This run uses the IHP SG13G2 PDK with a modified .lib file. The gates' delay, capacitance and power values were changed, so the results differ from those of the original IHP SG13G2. The other PDK files (.lef, .gds, wire RC) are unchanged.

<file path="config.mk">
export PLATFORM = ihp-sg13g2
export DESIGN_NAME = regfile_sb
export DESIGN_NICKNAME = d
export VERILOG_FILES = /design/src/rtl/regfile_sb.sv
export SDC_FILE = /design/constraint.sdc
export NUM_CORES = 2
export LEC_CHECK = 0
export ABC_AREA = 1
export BUFFER_PORTS_ARGS = -buffer_cell sg13g2_buf_2
export CAP_MARGIN = 5
export CORE_ASPECT_RATIO = 0.6
export CORE_MARGIN = 24
export CORE_UTILIZATION = 50
export CTS_BUF_LIST = sg13g2_buf_8
export DETAILED_ROUTE_END_ITERATION = 10
export GPL_ROUTABILITY_DRIVEN = 0
export LIB_FILES = /design/modified/sg13g2_stdcell_typ_1p20V_25C.lib
export PLACE_DENSITY_LB_ADDON = 0.15
export SYNTH_ARGS = -nofsm -noshare
export SYNTH_HDL_FRONTEND = slang
export SYNTH_SLANG_ARGS = --single-unit
</file>
<file path="constraint.sdc">
create_clock -name clk -period 4.6 [get_ports clk]
set_input_delay 0.92 -clock clk [delete_from_list [all_inputs] [get_ports clk]]
set_output_delay 0.92 -clock clk [all_outputs]
set_load 0.05 [all_outputs]
</file>
<file path="src/rtl/regfile_sb.sv">
// ============================================================================
// regfile_sb : 2R/1W register file with write-back bypass and busy scoreboard
// Rev 1.0    : initial release
// ============================================================================
`default_nettype none

module regfile_sb #(
    parameter int DATA_W   = 32,
    parameter int ADDR_W   = 5,
    parameter int ZERO_REG = 1
) (
    input  logic              clk,
    input  logic              rst_n,
    input  logic [ADDR_W-1:0] ch1,
    output logic [DATA_W-1:0] data1,
    output logic              busy1,
    input  logic [ADDR_W-1:0] ch2,
    output logic [DATA_W-1:0] data2,
    output logic              busy2,
    input  logic              en3,
    input  logic [ADDR_W-1:0] ch3,
    input  logic [DATA_W-1:0] data3,
    input  logic              iss_en,
    input  logic [ADDR_W-1:0] iss_ch,
    input  logic              flush,
    output logic [ADDR_W:0]   busy_cnt
);

    localparam int c_DEPTH    = 1 << ADDR_W;
    localparam bit c_HAS_ZERO = (ZERO_REG != 0);

    logic [DATA_W-1:0]  r_regs [c_DEPTH];
    logic [c_DEPTH-1:0] r_busy;
    logic [ADDR_W:0]    r_busy_cnt;

    logic [c_DEPTH-1:0] w_busy_nxt;
    logic [ADDR_W:0]    w_busy_pop;
    logic               w_wr_ok;
    logic [ADDR_W-1:0]  w_rd_ch   [2];
    logic [DATA_W-1:0]  w_rd_data [2];
    logic               w_rd_busy [2];

    assign w_wr_ok = en3 && !(c_HAS_ZERO && (ch3 == '0));

    assign w_rd_ch[0] = ch1;
    assign w_rd_ch[1] = ch2;

    // A same-cycle write-back both supplies the data and satisfies the hazard.
    generate
        for (genvar p = 0; p < 2; p++) begin : g_rd_port
            logic w_is_zero;
            logic w_hit;

            assign w_is_zero    = c_HAS_ZERO && (w_rd_ch[p] == '0);
            assign w_hit        = en3 && (ch3 == w_rd_ch[p]);
            assign w_rd_data[p] = w_is_zero ? '0 :
                                  w_hit     ? data3 : r_regs[w_rd_ch[p]];
            assign w_rd_busy[p] = !w_is_zero && r_busy[w_rd_ch[p]] && !w_hit;
        end
    endgenerate

    assign data1    = w_rd_data[0];
    assign busy1    = w_rd_busy[0];
    assign data2    = w_rd_data[1];
    assign busy2    = w_rd_busy[1];
    assign busy_cnt = r_busy_cnt;

    // Issue outranks write-back: the newly issued producer is still pending.
    always_comb begin
        w_busy_nxt = r_busy;
        for (int i = 0; i < c_DEPTH; i++) begin
            if (flush) begin
                w_busy_nxt[i] = 1'b0;
            end else if (iss_en && (iss_ch == ADDR_W'(i))) begin
                w_busy_nxt[i] = 1'b1;
            end else if (en3 && (ch3 == ADDR_W'(i))) begin
                w_busy_nxt[i] = 1'b0;
            end
        end
        if (c_HAS_ZERO) begin
            w_busy_nxt[0] = 1'b0;
        end
    end

    always_comb begin
        w_busy_pop = '0;
        for (int i = 0; i < c_DEPTH; i++) begin
            w_busy_pop = w_busy_pop + {{ADDR_W{1'b0}}, w_busy_nxt[i]};
        end
    end

    always_ff @(posedge clk) begin
        if (!rst_n) begin
            r_busy     <= '0;
            r_busy_cnt <= '0;
            for (int i = 0; i < c_DEPTH; i++) begin
                r_regs[i] <= '0;
            end
        end else begin
            r_busy     <= w_busy_nxt;
            r_busy_cnt <= w_busy_pop;
            if (w_wr_ok) begin
                r_regs[ch3] <= data3;
            end
        end
    end

endmodule

`default_nettype wire

</file>
<file path="ihp-sg13g2_excerpts/config.mk">
# Some lines of ihp-sg13g2/config.mk
# A value set with ?= is a default, which the design's own settings replace.
export DONT_USE_CELLS += \
sg13g2_lgcp_1 \
sg13g2_sighold \
sg13g2_slgcp_1 \
sg13g2_dfrbp_2
export CORE_MARGIN ?= 17.5
export PLACE_DENSITY ?= 0.65
export MIN_ROUTING_LAYER    ?= Metal2
export MAX_ROUTING_LAYER    ?= Metal5
</file>
<file path="ihp-sg13g2_excerpts/tech.lef">
# Some lines of ihp-sg13g2/lef/sg13g2_tech.lef
LAYER Metal1
  TYPE ROUTING ;
  DIRECTION HORIZONTAL ;
  PITCH 0.42 ;
  WIDTH 0.16 ;
END Metal1
LAYER Metal2
  TYPE ROUTING ;
  DIRECTION VERTICAL ;
  PITCH 0.48 ;
  WIDTH 0.20 ;
END Metal2
LAYER Metal3
  TYPE ROUTING ;
  DIRECTION HORIZONTAL ;
  PITCH 0.42 ;
  WIDTH 0.20 ;
END Metal3
LAYER Metal4
  TYPE ROUTING ;
  DIRECTION VERTICAL ;
  PITCH 0.48 ;
  WIDTH 0.20 ;
END Metal4
LAYER Metal5
  TYPE ROUTING ;
  DIRECTION HORIZONTAL ;
  PITCH 0.42 ;
  WIDTH 0.20 ;
END Metal5
# Some lines of ihp-sg13g2/lef/sg13g2_stdcell.lef
SITE CoreSite
  CLASS CORE ;
  SIZE 0.48 BY 3.78 ;
END CoreSite
</file>
<file path="ihp-sg13g2_excerpts/setRC.tcl">
# Some lines of ihp-sg13g2/setRC.tcl
# kohm/um and pF/um, for estimates until the routed wires are extracted.
set_layer_rc -layer Metal2 -resistance 2.53519E-03 -capacitance 1.69121E-04
set_layer_rc -layer Metal3 -resistance 1.54329E-03 -capacitance 1.82832E-04
set_layer_rc -layer Metal4 -resistance 6.31424E-04 -capacitance 1.66454E-04
set_layer_rc -layer Metal5 -resistance 6.84051E-04 -capacitance 8.57431E-05
set_wire_rc -signal -resistance 2.07259E-03 -capacitance 1.73072E-04
set_wire_rc -clock -resistance 2.48603E-03 -capacitance 1.44812E-04
</file>
<file path="ihp-sg13g2_excerpts/modified/cells.lib">
/* modified .lib (not the original values) */
/* An excerpt, not the whole library; the values are the modified ones that the flow read. Cells:
   for some kinds of gate, the type with the most total area after synthesis. It also covers part of
   the worst setup path after synthesis. Delay tables are given for some arcs of that path, cut to
   the rows and columns near its slews and loads. Of an arc's conditions, only those that set its
   delay on the path are kept. Further tables are examples, with their first few index points only.
   Other cells, attributes and tables are omitted. */
/* /design/modified/sg13g2_stdcell_typ_1p20V_25C.lib (modified) */
library (sg13g2_stdcell_typ_1p20V_25C) {
  delay_model : table_lookup;
  capacitive_load_unit (1,pf);
  leakage_power_unit : "1pW";
  time_unit : "1ns";
  voltage_unit : "1V";
  input_threshold_pct_fall : 50;
  input_threshold_pct_rise : 50;
  nom_voltage : 1.2;
  output_threshold_pct_fall : 50;
  output_threshold_pct_rise : 50;
  slew_lower_threshold_pct_fall : 20;
  slew_lower_threshold_pct_rise : 20;
  slew_upper_threshold_pct_fall : 80;
  slew_upper_threshold_pct_rise : 80;
  power_lut_template (POWER_7x7ds1) {
    variable_1 : input_transition_time;
    variable_2 : total_output_net_capacitance;
  }
  lu_table_template (TIMING_DELAY_7x7ds1) {
    variable_1 : input_net_transition;
    variable_2 : total_output_net_capacitance;
  }
  power_lut_template (passive_POWER_7x1ds1) {
    variable_1 : input_transition_time;
  }
  cell (sg13g2_a21oi_1) {
    area : 9.072;
    cell_leakage_power : 172.86;
    pin (Y) {
      direction : "output";
      function : "!((A1*A2)+B1)";
      internal_power () {
        related_pin : "B1";
        rise_power (POWER_7x7ds1) {
          index_1 ("0.0186, 0.0966");
          index_2 ("0.001, 0.0234");
          values ( \
            "0.00359379, 0.00431083", \
            "0.00349853, 0.00391202" \
          );
        }
      }
    }
    pin (A1) {
      direction : "input";
      capacitance : 0.00253169;
    }
    pin (A2) {
      direction : "input";
      capacitance : 0.00256157;
    }
    pin (B1) {
      direction : "input";
      capacitance : 0.00241776;
    }
  }
  cell (sg13g2_a22oi_1) {
    area : 10.8486;
    pin (Y) {
      direction : "output";
      function : "!((A1*A2)+(B1*B2))";
      timing () {
        related_pin : "B2";
        timing_sense : negative_unate;
        timing_type : combinational;
        when : "(A1 * !A2)";
        cell_rise (TIMING_DELAY_7x7ds1) {
          index_1 ("0.0186, 0.0966");
          index_2 ("0.001, 0.0234, 0.039");
          values ( \
            "0.048388, 0.179479, 0.268625", \
            "0.0759511, 0.214486, 0.303978" \
          );
        }
      }
    }
    pin (A1) {
      direction : "input";
      capacitance : 0.00260703;
    }
    pin (A2) {
      direction : "input";
      capacitance : 0.00260038;
    }
    pin (B1) {
      direction : "input";
      capacitance : 0.00255181;
    }
    pin (B2) {
      direction : "input";
      capacitance : 0.00253293;
    }
  }
  cell (sg13g2_and2_1) {
    area : 9.072;
    cell_leakage_power : 191.278;
    pin (X) {
      direction : "output";
      function : "(A*B)";
      timing () {
        related_pin : "A";
        timing_sense : positive_unate;
        timing_type : combinational;
        cell_rise (TIMING_DELAY_7x7ds1) {
          index_1 ("0.0186, 0.0966");
          index_2 ("0.001, 0.0234");
          values ( \
            "0.0828719, 0.168853", \
            "0.123109, 0.210306" \
          );
        }
      }
    }
    pin (A) {
      direction : "input";
      capacitance : 0.00177979;
    }
    pin (B) {
      direction : "input";
      capacitance : 0.00177528;
    }
  }
  cell (sg13g2_buf_1) {
    area : 7.2576;
    cell_leakage_power : 238.285;
    pin (X) {
      direction : "output";
      function : "A";
    }
    pin (A) {
      direction : "input";
      capacitance : 0.00224076;
    }
  }
  cell (sg13g2_buf_8) {
    area : 23.5872;
    pin (X) {
      direction : "output";
      function : "A";
      timing () {
        related_pin : "A";
        timing_sense : positive_unate;
        timing_type : combinational;
        cell_rise (TIMING_DELAY_7x7ds1) {
          index_1 ("0.0186, 0.0966, 0.174");
          index_2 ("0.001, 0.1872");
          values ( \
            "0.0681619, 0.157027", \
            "0.114288, 0.204588", \
            "0.144297, 0.236992" \
          );
        }
      }
    }
    pin (A) {
      direction : "input";
      capacitance : 0.00848012;
    }
  }
  cell (sg13g2_dfrbpq_1) {
    area : 48.9888;
    cell_leakage_power : 592.199;
    pin (Q) {
      direction : "output";
      function : "IQ";
      timing () {
        related_pin : "CLK";
        timing_sense : non_unate;
        timing_type : rising_edge;
        cell_rise (TIMING_DELAY_7x7ds1) {
          index_1 ("0.0186, 0.0966");
          index_2 ("0.001, 0.0234");
          values ( \
            "0.154749, 0.21934", \
            "0.191944, 0.257105" \
          );
        }
      }
    }
    pin (CLK) {
      direction : "input";
      capacitance : 0.0025758;
      internal_power () {
        rise_power (passive_POWER_7x1ds1) {
          index_1 ("0.0186, 0.0966");
          values ( \
            "0.013698, 0.013219" \
          );
        }
      }
    }
    pin (D) {
      direction : "input";
      capacitance : 0.00132025;
    }
    pin (RESET_B) {
      direction : "input";
      capacitance : 0.00473059;
    }
    ff (IQ,IQN) {
      clear : "RESET_B'";
      clocked_on : "CLK";
      next_state : "D";
    }
  }
  cell (sg13g2_inv_1) {
    area : 5.4432;
    cell_leakage_power : 91.9847;
    pin (Y) {
      direction : "output";
      function : "!(A)";
    }
    pin (A) {
      direction : "input";
      capacitance : 0.00263805;
    }
  }
  cell (sg13g2_inv_2) {
    area : 7.2576;
    pin (Y) {
      direction : "output";
      function : "!(A)";
      timing () {
        related_pin : "A";
        timing_sense : negative_unate;
        timing_type : combinational;
        cell_rise (TIMING_DELAY_7x7ds1) {
          index_1 ("0.0186, 0.0966");
          index_2 ("0.001, 0.0468");
          values ( \
            "0.0286109, 0.134883", \
            "0.0538616, 0.202746" \
          );
        }
      }
    }
    pin (A) {
      direction : "input";
      capacitance : 0.00522089;
    }
  }
  cell (sg13g2_mux2_1) {
    area : 18.144;
    cell_leakage_power : 288.217;
    pin (X) {
      direction : "output";
      function : "(!S*A0)+(S*A1)";
      timing () {
        related_pin : "A0";
        timing_sense : positive_unate;
        timing_type : combinational;
        cell_rise (TIMING_DELAY_7x7ds1) {
          index_1 ("0.0186, 0.0966");
          index_2 ("0.001, 0.0234, 0.039");
          values ( \
            "0.074652, 0.141382, 0.183326", \
            "0.108209, 0.175254, 0.217289" \
          );
        }
      }
    }
    pin (A0) {
      direction : "input";
      capacitance : 0.00225225;
    }
    pin (A1) {
      direction : "input";
      capacitance : 0.00233653;
    }
    pin (S) {
      direction : "input";
      capacitance : 0.00409075;
    }
  }
  cell (sg13g2_nand2_1) {
    area : 7.2576;
    cell_leakage_power : 108.869;
    pin (Y) {
      direction : "output";
      function : "!(A*B)";
    }
    pin (A) {
      direction : "input";
      capacitance : 0.00259734;
    }
    pin (B) {
      direction : "input";
      capacitance : 0.00268031;
    }
  }
  cell (sg13g2_nand2_2) {
    area : 10.8864;
    pin (Y) {
      direction : "output";
      function : "!(A*B)";
      timing () {
        related_pin : "A";
        timing_sense : negative_unate;
        timing_type : combinational;
        cell_fall (TIMING_DELAY_7x7ds1) {
          index_1 ("0.0186, 0.0966, 0.174");
          index_2 ("0.001, 0.0468");
          values ( \
            "0.0496886, 0.229992", \
            "0.0871089, 0.304094", \
            "0.108222, 0.368459" \
          );
        }
      }
    }
    pin (A) {
      direction : "input";
      capacitance : 0.00503246;
    }
    pin (B) {
      direction : "input";
      capacitance : 0.00514182;
    }
  }
  cell (sg13g2_nor2_1) {
    area : 7.2576;
    cell_leakage_power : 155.896;
    pin (Y) {
      direction : "output";
      function : "!(A+B)";
    }
    pin (A) {
      direction : "input";
      capacitance : 0.00331434;
    }
    pin (B) {
      direction : "input";
      capacitance : 0.00318178;
    }
  }
  cell (sg13g2_nor2_2) {
    area : 10.8864;
    pin (Y) {
      direction : "output";
      function : "!(A+B)";
      timing () {
        related_pin : "B";
        timing_sense : negative_unate;
        timing_type : combinational;
        cell_rise (TIMING_DELAY_7x7ds1) {
          index_1 ("0.0186, 0.0966, 0.174");
          index_2 ("0.001, 0.0234, 0.039");
          values ( \
            "0.0528035, 0.168839, 0.246457", \
            "0.0876943, 0.226511, 0.305872", \
            "0.105648, 0.274742, 0.361123" \
          );
        }
      }
    }
    pin (A) {
      direction : "input";
      capacitance : 0.00632562;
    }
    pin (B) {
      direction : "input";
      capacitance : 0.00610871;
    }
  }
  cell (sg13g2_o21ai_1) {
    area : 9.072;
    cell_leakage_power : 302.67;
    pin (Y) {
      direction : "output";
      function : "!((A1+A2)*B1)";
      timing () {
        related_pin : "A2";
        timing_sense : negative_unate;
        timing_type : combinational;
        cell_rise (TIMING_DELAY_7x7ds1) {
          index_1 ("0.0186, 0.0966, 0.174");
          index_2 ("0.001, 0.0234");
          values ( \
            "0.0766138, 0.283437", \
            "0.115146, 0.33011", \
            "0.14219, 0.375701" \
          );
        }
      }
      internal_power () {
        related_pin : "B1";
        rise_power (POWER_7x7ds1) {
          index_1 ("0.0186, 0.0966");
          index_2 ("0.001, 0.0234, 0.039");
          values ( \
            "0.00182971, 0.00238457, 0.00237633", \
            "0.00166401, 0.00212956, 0.00217166" \
          );
        }
      }
    }
    pin (A1) {
      direction : "input";
      capacitance : 0.00300068;
    }
    pin (A2) {
      direction : "input";
      capacitance : 0.00297313;
    }
    pin (B1) {
      direction : "input";
      capacitance : 0.00285657;
    }
  }
  cell (sg13g2_or2_1) {
    area : 9.072;
    cell_leakage_power : 201.066;
    pin (X) {
      direction : "output";
      function : "(A+B)";
      timing () {
        related_pin : "B";
        timing_sense : positive_unate;
        timing_type : combinational;
        cell_fall (TIMING_DELAY_7x7ds1) {
          index_1 ("0.0186, 0.0966");
          index_2 ("0.001, 0.0234");
          values ( \
            "0.0980586, 0.171906", \
            "0.134494, 0.209328" \
          );
        }
      }
    }
    pin (A) {
      direction : "input";
      capacitance : 0.00246875;
    }
    pin (B) {
      direction : "input";
      capacitance : 0.00229712;
    }
  }
  cell (sg13g2_tiehi) {
    area : 7.2576;
    cell_leakage_power : 101.035;
    pin (L_HI) {
      direction : "output";
      function : "1";
    }
  }
  cell (sg13g2_xnor2_1) {
    area : 14.5152;
    cell_leakage_power : 420.697;
    pin (Y) {
      direction : "output";
      function : "!(A^B)";
      timing () {
        related_pin : "B";
        timing_sense : positive_unate;
        timing_type : combinational;
        when : "A";
        cell_rise (TIMING_DELAY_7x7ds1) {
          index_1 ("0.174, 0.3294");
          index_2 ("0.001, 0.0234");
          values ( \
            "0.198337, 0.311174", \
            "0.247488, 0.364395" \
          );
        }
      }
    }
    pin (A) {
      direction : "input";
      capacitance : 0.00517205;
    }
    pin (B) {
      direction : "input";
      capacitance : 0.00468125;
    }
  }
}
</file>
(results with the modified .lib)
The excerpt's cells in the synthesized netlist
Cells by type
  dfrbpq_1: count 1028, area of all instances 50360.5 µm²
  o21ai_1: count 1166, area of all instances 10578.0 µm²
  a21oi_1: count 1014, area of all instances 9199.0 µm²
  a22oi_1: count 717, area of all instances 7778.4 µm²
  nand2_1: count 864, area of all instances 6270.6 µm²
  inv_1: count 1124, area of all instances 6118.2 µm²
  buf_1: count 791, area of all instances 5740.8 µm²
  nor2_1: count 259, area of all instances 1879.7 µm²
  mux2_1: count 29, area of all instances 526.2 µm²
  and2_1: count 42, area of all instances 381.0 µm²
  nor2_2: count 26, area of all instances 283.0 µm²
  buf_8: count 11, area of all instances 259.5 µm²
  nand2_2: count 18, area of all instances 196.0 µm²
  xnor2_1: count 9, area of all instances 130.6 µm²
  inv_2: count 17, area of all instances 123.4 µm²
  or2_1: count 12, area of all instances 108.9 µm²
  tiehi: count 1, area of all instances 7.3 µm²
  types not in the excerpt (23): count 732, area of all instances 8515.0 µm²
  total: count 7860, area of all instances 108455.9 µm²

Worst setup path after synthesis, arc by arc
No wires, ideal clock.
Start of the path
  path type: input-to-reg
  arrival at the input port: 0.9200 ns
Arc by arc
  buf_8: timing arc A->X, edge in and out rise->rise, input transition 0.0000 ns, fanout 5, load capacitance 0.0288 pF, arc delay 0.0704 ns
  inv_4: timing arc A->Y, edge in and out rise->fall, input transition 0.0329 ns, fanout 2, load capacitance 0.0048 pF, arc delay 0.0346 ns
  or2_1: timing arc B->X, edge in and out fall->fall, input transition 0.0202 ns, fanout 1, load capacitance 0.0083 pF, arc delay 0.1230 ns
  buf_8: timing arc A->X, edge in and out fall->fall, input transition 0.0494 ns, fanout 9, load capacitance 0.0343 pF, arc delay 0.1092 ns
  nor2_2: timing arc B->Y, edge in and out fall->rise, input transition 0.0357 ns, fanout 2, load capacitance 0.0076 pF, arc delay 0.0963 ns
  nand2_2: timing arc A->Y, edge in and out rise->fall, input transition 0.0886 ns, fanout 2, load capacitance 0.0058 pF, arc delay 0.1058 ns
  a22oi_1: timing arc B2->Y, edge in and out fall->rise, input transition 0.0942 ns, fanout 1, load capacitance 0.0086 pF, arc delay 0.1222 ns
  buf_8: timing arc A->X, edge in and out rise->rise, input transition 0.1109 ns, fanout 5, load capacitance 0.0172 pF, arc delay 0.1277 ns
  nand2b_2: timing arc A_N->Y, edge in and out rise->rise, input transition 0.0324 ns, fanout 2, load capacitance 0.0075 pF, arc delay 0.1514 ns
  a21oi_2: timing arc A1->Y, edge in and out rise->fall, input transition 0.0673 ns, fanout 2, load capacitance 0.0058 pF, arc delay 0.0639 ns
  nor2_1: timing arc A->Y, edge in and out fall->rise, input transition 0.0447 ns, fanout 2, load capacitance 0.0097 pF, arc delay 0.1730 ns
  a21oi_2: timing arc B1->Y, edge in and out rise->fall, input transition 0.1719 ns, fanout 4, load capacitance 0.0114 pF, arc delay 0.0725 ns
  (+3 left out)
  a21oi_2: timing arc A2->Y, edge in and out rise->fall, input transition 0.2482 ns, fanout 2, load capacitance 0.0056 pF, arc delay 0.1108 ns
  o21ai_1: timing arc A2->Y, edge in and out fall->rise, input transition 0.0668 ns, fanout 3, load capacitance 0.0150 pF, arc delay 0.2327 ns
  inv_2: timing arc A->Y, edge in and out rise->fall, input transition 0.2414 ns, fanout 1, load capacitance 0.0046 pF, arc delay 0.0922 ns
  a21oi_2: timing arc B1->Y, edge in and out fall->rise, input transition 0.0713 ns, fanout 4, load capacitance 0.0132 pF, arc delay 0.0949 ns
  a21oi_1: timing arc B1->Y, edge in and out rise->fall, input transition 0.0932 ns, fanout 1, load capacitance 0.0051 pF, arc delay 0.0564 ns
  inv_2: timing arc A->Y, edge in and out fall->rise, input transition 0.0538 ns, fanout 2, load capacitance 0.0050 pF, arc delay 0.0510 ns
  a21oi_1: timing arc A1->Y, edge in and out rise->fall, input transition 0.0392 ns, fanout 2, load capacitance 0.0060 pF, arc delay 0.0685 ns
  o21ai_1: timing arc A1->Y, edge in and out fall->rise, input transition 0.0650 ns, fanout 1, load capacitance 0.0054 pF, arc delay 0.1503 ns
  nand2_2: timing arc B->Y, edge in and out rise->fall, input transition 0.1215 ns, fanout 3, load capacitance 0.0084 pF, arc delay 0.1445 ns
  o21ai_1: timing arc A1->Y, edge in and out fall->rise, input transition 0.0858 ns, fanout 2, load capacitance 0.0095 pF, arc delay 0.1997 ns
  xnor2_1: timing arc B->Y, edge in and out rise->rise, input transition 0.1750 ns, fanout 1, load capacitance 0.0033 pF, arc delay 0.2100 ns
  nor2_1: timing arc B->Y, edge in and out rise->fall, input transition 0.1358 ns, fanout 1, load capacitance 0.0013 pF, arc delay 0.0854 ns
End of the path
  data arrival time: 4.2647 ns
  required time: 4.4644 ns
  slack: 0.1996 ns

(results with the modified .lib)
==> flow_metrics.tcl <==
set metrics [dict create \
    status "finished, violations left" \
    violations "max-fanout violations, negative setup slack" \
    dpl-instance-area_mm2 0.124 \
    rsz0062_at_grt "true" \
    fin_crit_sh 1.01 \
    via_per_inst 6.87 \
    fmax_mhz 215 \
    stdcell_area_mm2 0.129 \
    route.layer.metal2.wl_um 143000 \
    fin_setup_tns_ns -0.0770 \
    ys_seq_elements 1028 \
    yosysUniqueCellTypes 40 \
    seq_area_frac_synth 0.464 \
    numPlacedInstances 9750 \
    portBuffers 127 \
    start_kind "input pin" \
    wl_metal3_um 210000 \
    insertion_delay_ns 0.64 \
    cts_root_buffer "buf_8" \
    cp_max_fo 8 \
    setup_ws_ns -0.0491 \
    drv_fanout 1 \
    postLayoutCoreUtil 0.604 \
    post-place-ws_ns -0.379 \
    worstPathArrival_ns 3.73 \
    final_cells 9941 \
    synth_ff_type "dfrbpq_1" \
    cts.reportedPaths.clkPinSlew_ns 0.04 \
    setup_viol 2 \
    leakagePower_nw 10000 \
    power_density_mw_per_mm2 181 \
    final_cell_mix "1,166 x o21ai_1, 1,122 x inv_1, 1,110 x buf_1" \
    finalMaxSlewViolations 0 \
    ant_nets 0 \
    critPathMaxStageDelay_ns 0.59 \
    synth_area_mm2 0.108 \
    cts.sinks 1028 \
    nets 9997 \
    cts_tree "built" \
    gr-total-overflow 0 \
    synthesis.area_per_instance_um2 13.8 \
    yosysWarnings 1 \
    first_pass_iters 5 \
    metal4_length_um 33500 \
    boundaryPins 129 \
    period_needed_ns 4.65 \
    dp_hpwl_um 332000 \
    grt_pass1_vias 65363 \
    die_x_um 649 \
    required_ns 3.68 \
    cts_hold_buf 0 \
    hold_viol_final 0 \
    start_util 0.508 \
    area_growth_pct 18.9 \
    antenna_found_initial 0 \
    drv_cap 0 \
    peakVddDrop_v 0.00704 \
    routed-via-count 68261 \
    clockBufferDepth 4 \
    insertedDiodeCount 0 \
    hold_path_class "reg -> reg" \
    hold_slack_ns 0.330 \
    finClkSkew_ns 0.0232 \
    path_delay_family "buffers and inverters" \
    die_area_mm2 0.265 \
    grt_use_total 0.193 \
    slew_headroom 0.428 \
    path_common_cell "buf_2" \
    num_rows 94 \
    die_h_um 409 \
    path_cells "buf_2 -> nor2_1 -> buf_1 -> a22oi_1 -> nand3b_1 -> nand3b_1 -> buf_1 -> a221oi_1 -> buf_2 -> buf_2" \
    drt_iter0_markers 6859 \
    worst_setup_path_end_kind "primary output" \
    final_common_cell "o21ai_1" \
    p_total_mw 23.4 \
    worstMarginPinSlew_ns 1.43 \
    top_layer "Metal5" \
    grt_max_degree 17 \
    path_class "in -> out" \
    synth_cells 7860 \
    drc_errors 0 \
    core_area_mm2 0.214 \
    drive_gt1_frac 0.0921 \
    cp_slowest_cell "buf_1" \
    avgRoutedWirePerCell_um 41.4 \
    cts-htree-levels 5 \
    wl_um 412000 \
    crit_buf_inv 5 \
    cts_buffers 178 \
    grt_pass1_wl_um 564000 \
    nWellTaps 0 \
]
-- cells in the mapped netlist (9+ instances only) --
cell type,n,area (µm²)
and2_1,42,381
mux2_1,29,526
nor3_1,149,1350
nand3b_1,14,178
nor2_2,26,283
nand2b_1,38,345
a21oi_1,1014,9200
a221oi_1,201,2920
a22oi_1,717,7780
and3_1,9,114
a21o_1,28,356
inv_1,1124,6120
nand2_2,18,196
nor4_1,24,261
inv_2,17,123
buf_8,11,259
xnor2_1,9,131
nand2_1,864,6270
o21ai_1,1166,10600
nand3_1,157,1420
a21oi_2,47,682
or2_1,12,109
nor2_1,259,1880
buf_1,791,5740
dfrbpq_1,1028,50400
-- metal layers --
metal	vias up	GRT usage
Metal1	30739	-
Metal2	31449	0.353
Metal3	5257	0.364
Metal4	816	0.0109
Metal5	-	0.0367
-- logic make-up (layout without fill, tap and decap cells) --
family	count (synthesis)	count (layout)	synth area share
flip-flops	1028	1028	0.464
multiplexers	29	29	0.00485
AO/OA/AOI/OAI	3173	3173	0.291
XOR/XNOR	15	15	0.00201
AND/OR/NAND/NOR	1641	1641	0.121
buffers and inverters	1972	3026	0.117
other	2	1029	0.000134
-- cell type report --
| cell class | instances | area, µm² |
|---|---|---|
| Tie cell | 1029 | 7470 |
| Sequential cell | 1028 | 50400 |
| Inverter | 1152 | 6400 |
| Timing Repair Buffer | 1693 | 15000 |
| Fill cell | 11813 | 84500 |
| Clock buffer | 180 | 4250 |
| Clock inverter | 1 | 5.44 |
| Multi-Input combinational cell | 4858 | 45600 |
-- report_power, final --
group	switching, mW	internal [mW]	total (mW)
Combinational	1.55	0.745	2.30
Sequential	0.0345	15.0	15.1
Clock	2.45	3.58	6.03
Total	4.03	19.4	23.4
-- path summary, 6_finish.rpt --
path	start	end	slack, ns	cells after the start
worst max-delay path	ch1[0]	data1[10]	-0.05	10
worst min-delay path	r_regs[11][13]	r_regs[11][13]	0.33	2
worst max register to register	r_busy[31]	busy_cnt[4]	0.73	27
worst min register to register	r_regs[11][13]	r_regs[11][13]	0.33	2
-- worst reg2reg max path: cells and delay by family, from the launching register on --
kind            cells  stage delay [ns]
compound gates     10             1.17
buf+inv             9             1.20
xor+xnor            1             0.19
flops               1             0.17
simple gates        7             1.03
-- state kept, by name, indices dropped and copies added, names as in the netlist --
signal and count:
r_regs 992, r_busy 31, busy_cnt 5
-- what timing repair did --
item / 4_1_cts / 5_1_grt
resized for setup: 16 / 86
pin swaps: 3 / 25
setup endpoints to repair: 23 / 50
gates cloned: 0 / 0
setup buffers: 0 / 10
Note: power is estimated with default switching activity, not from simulation.
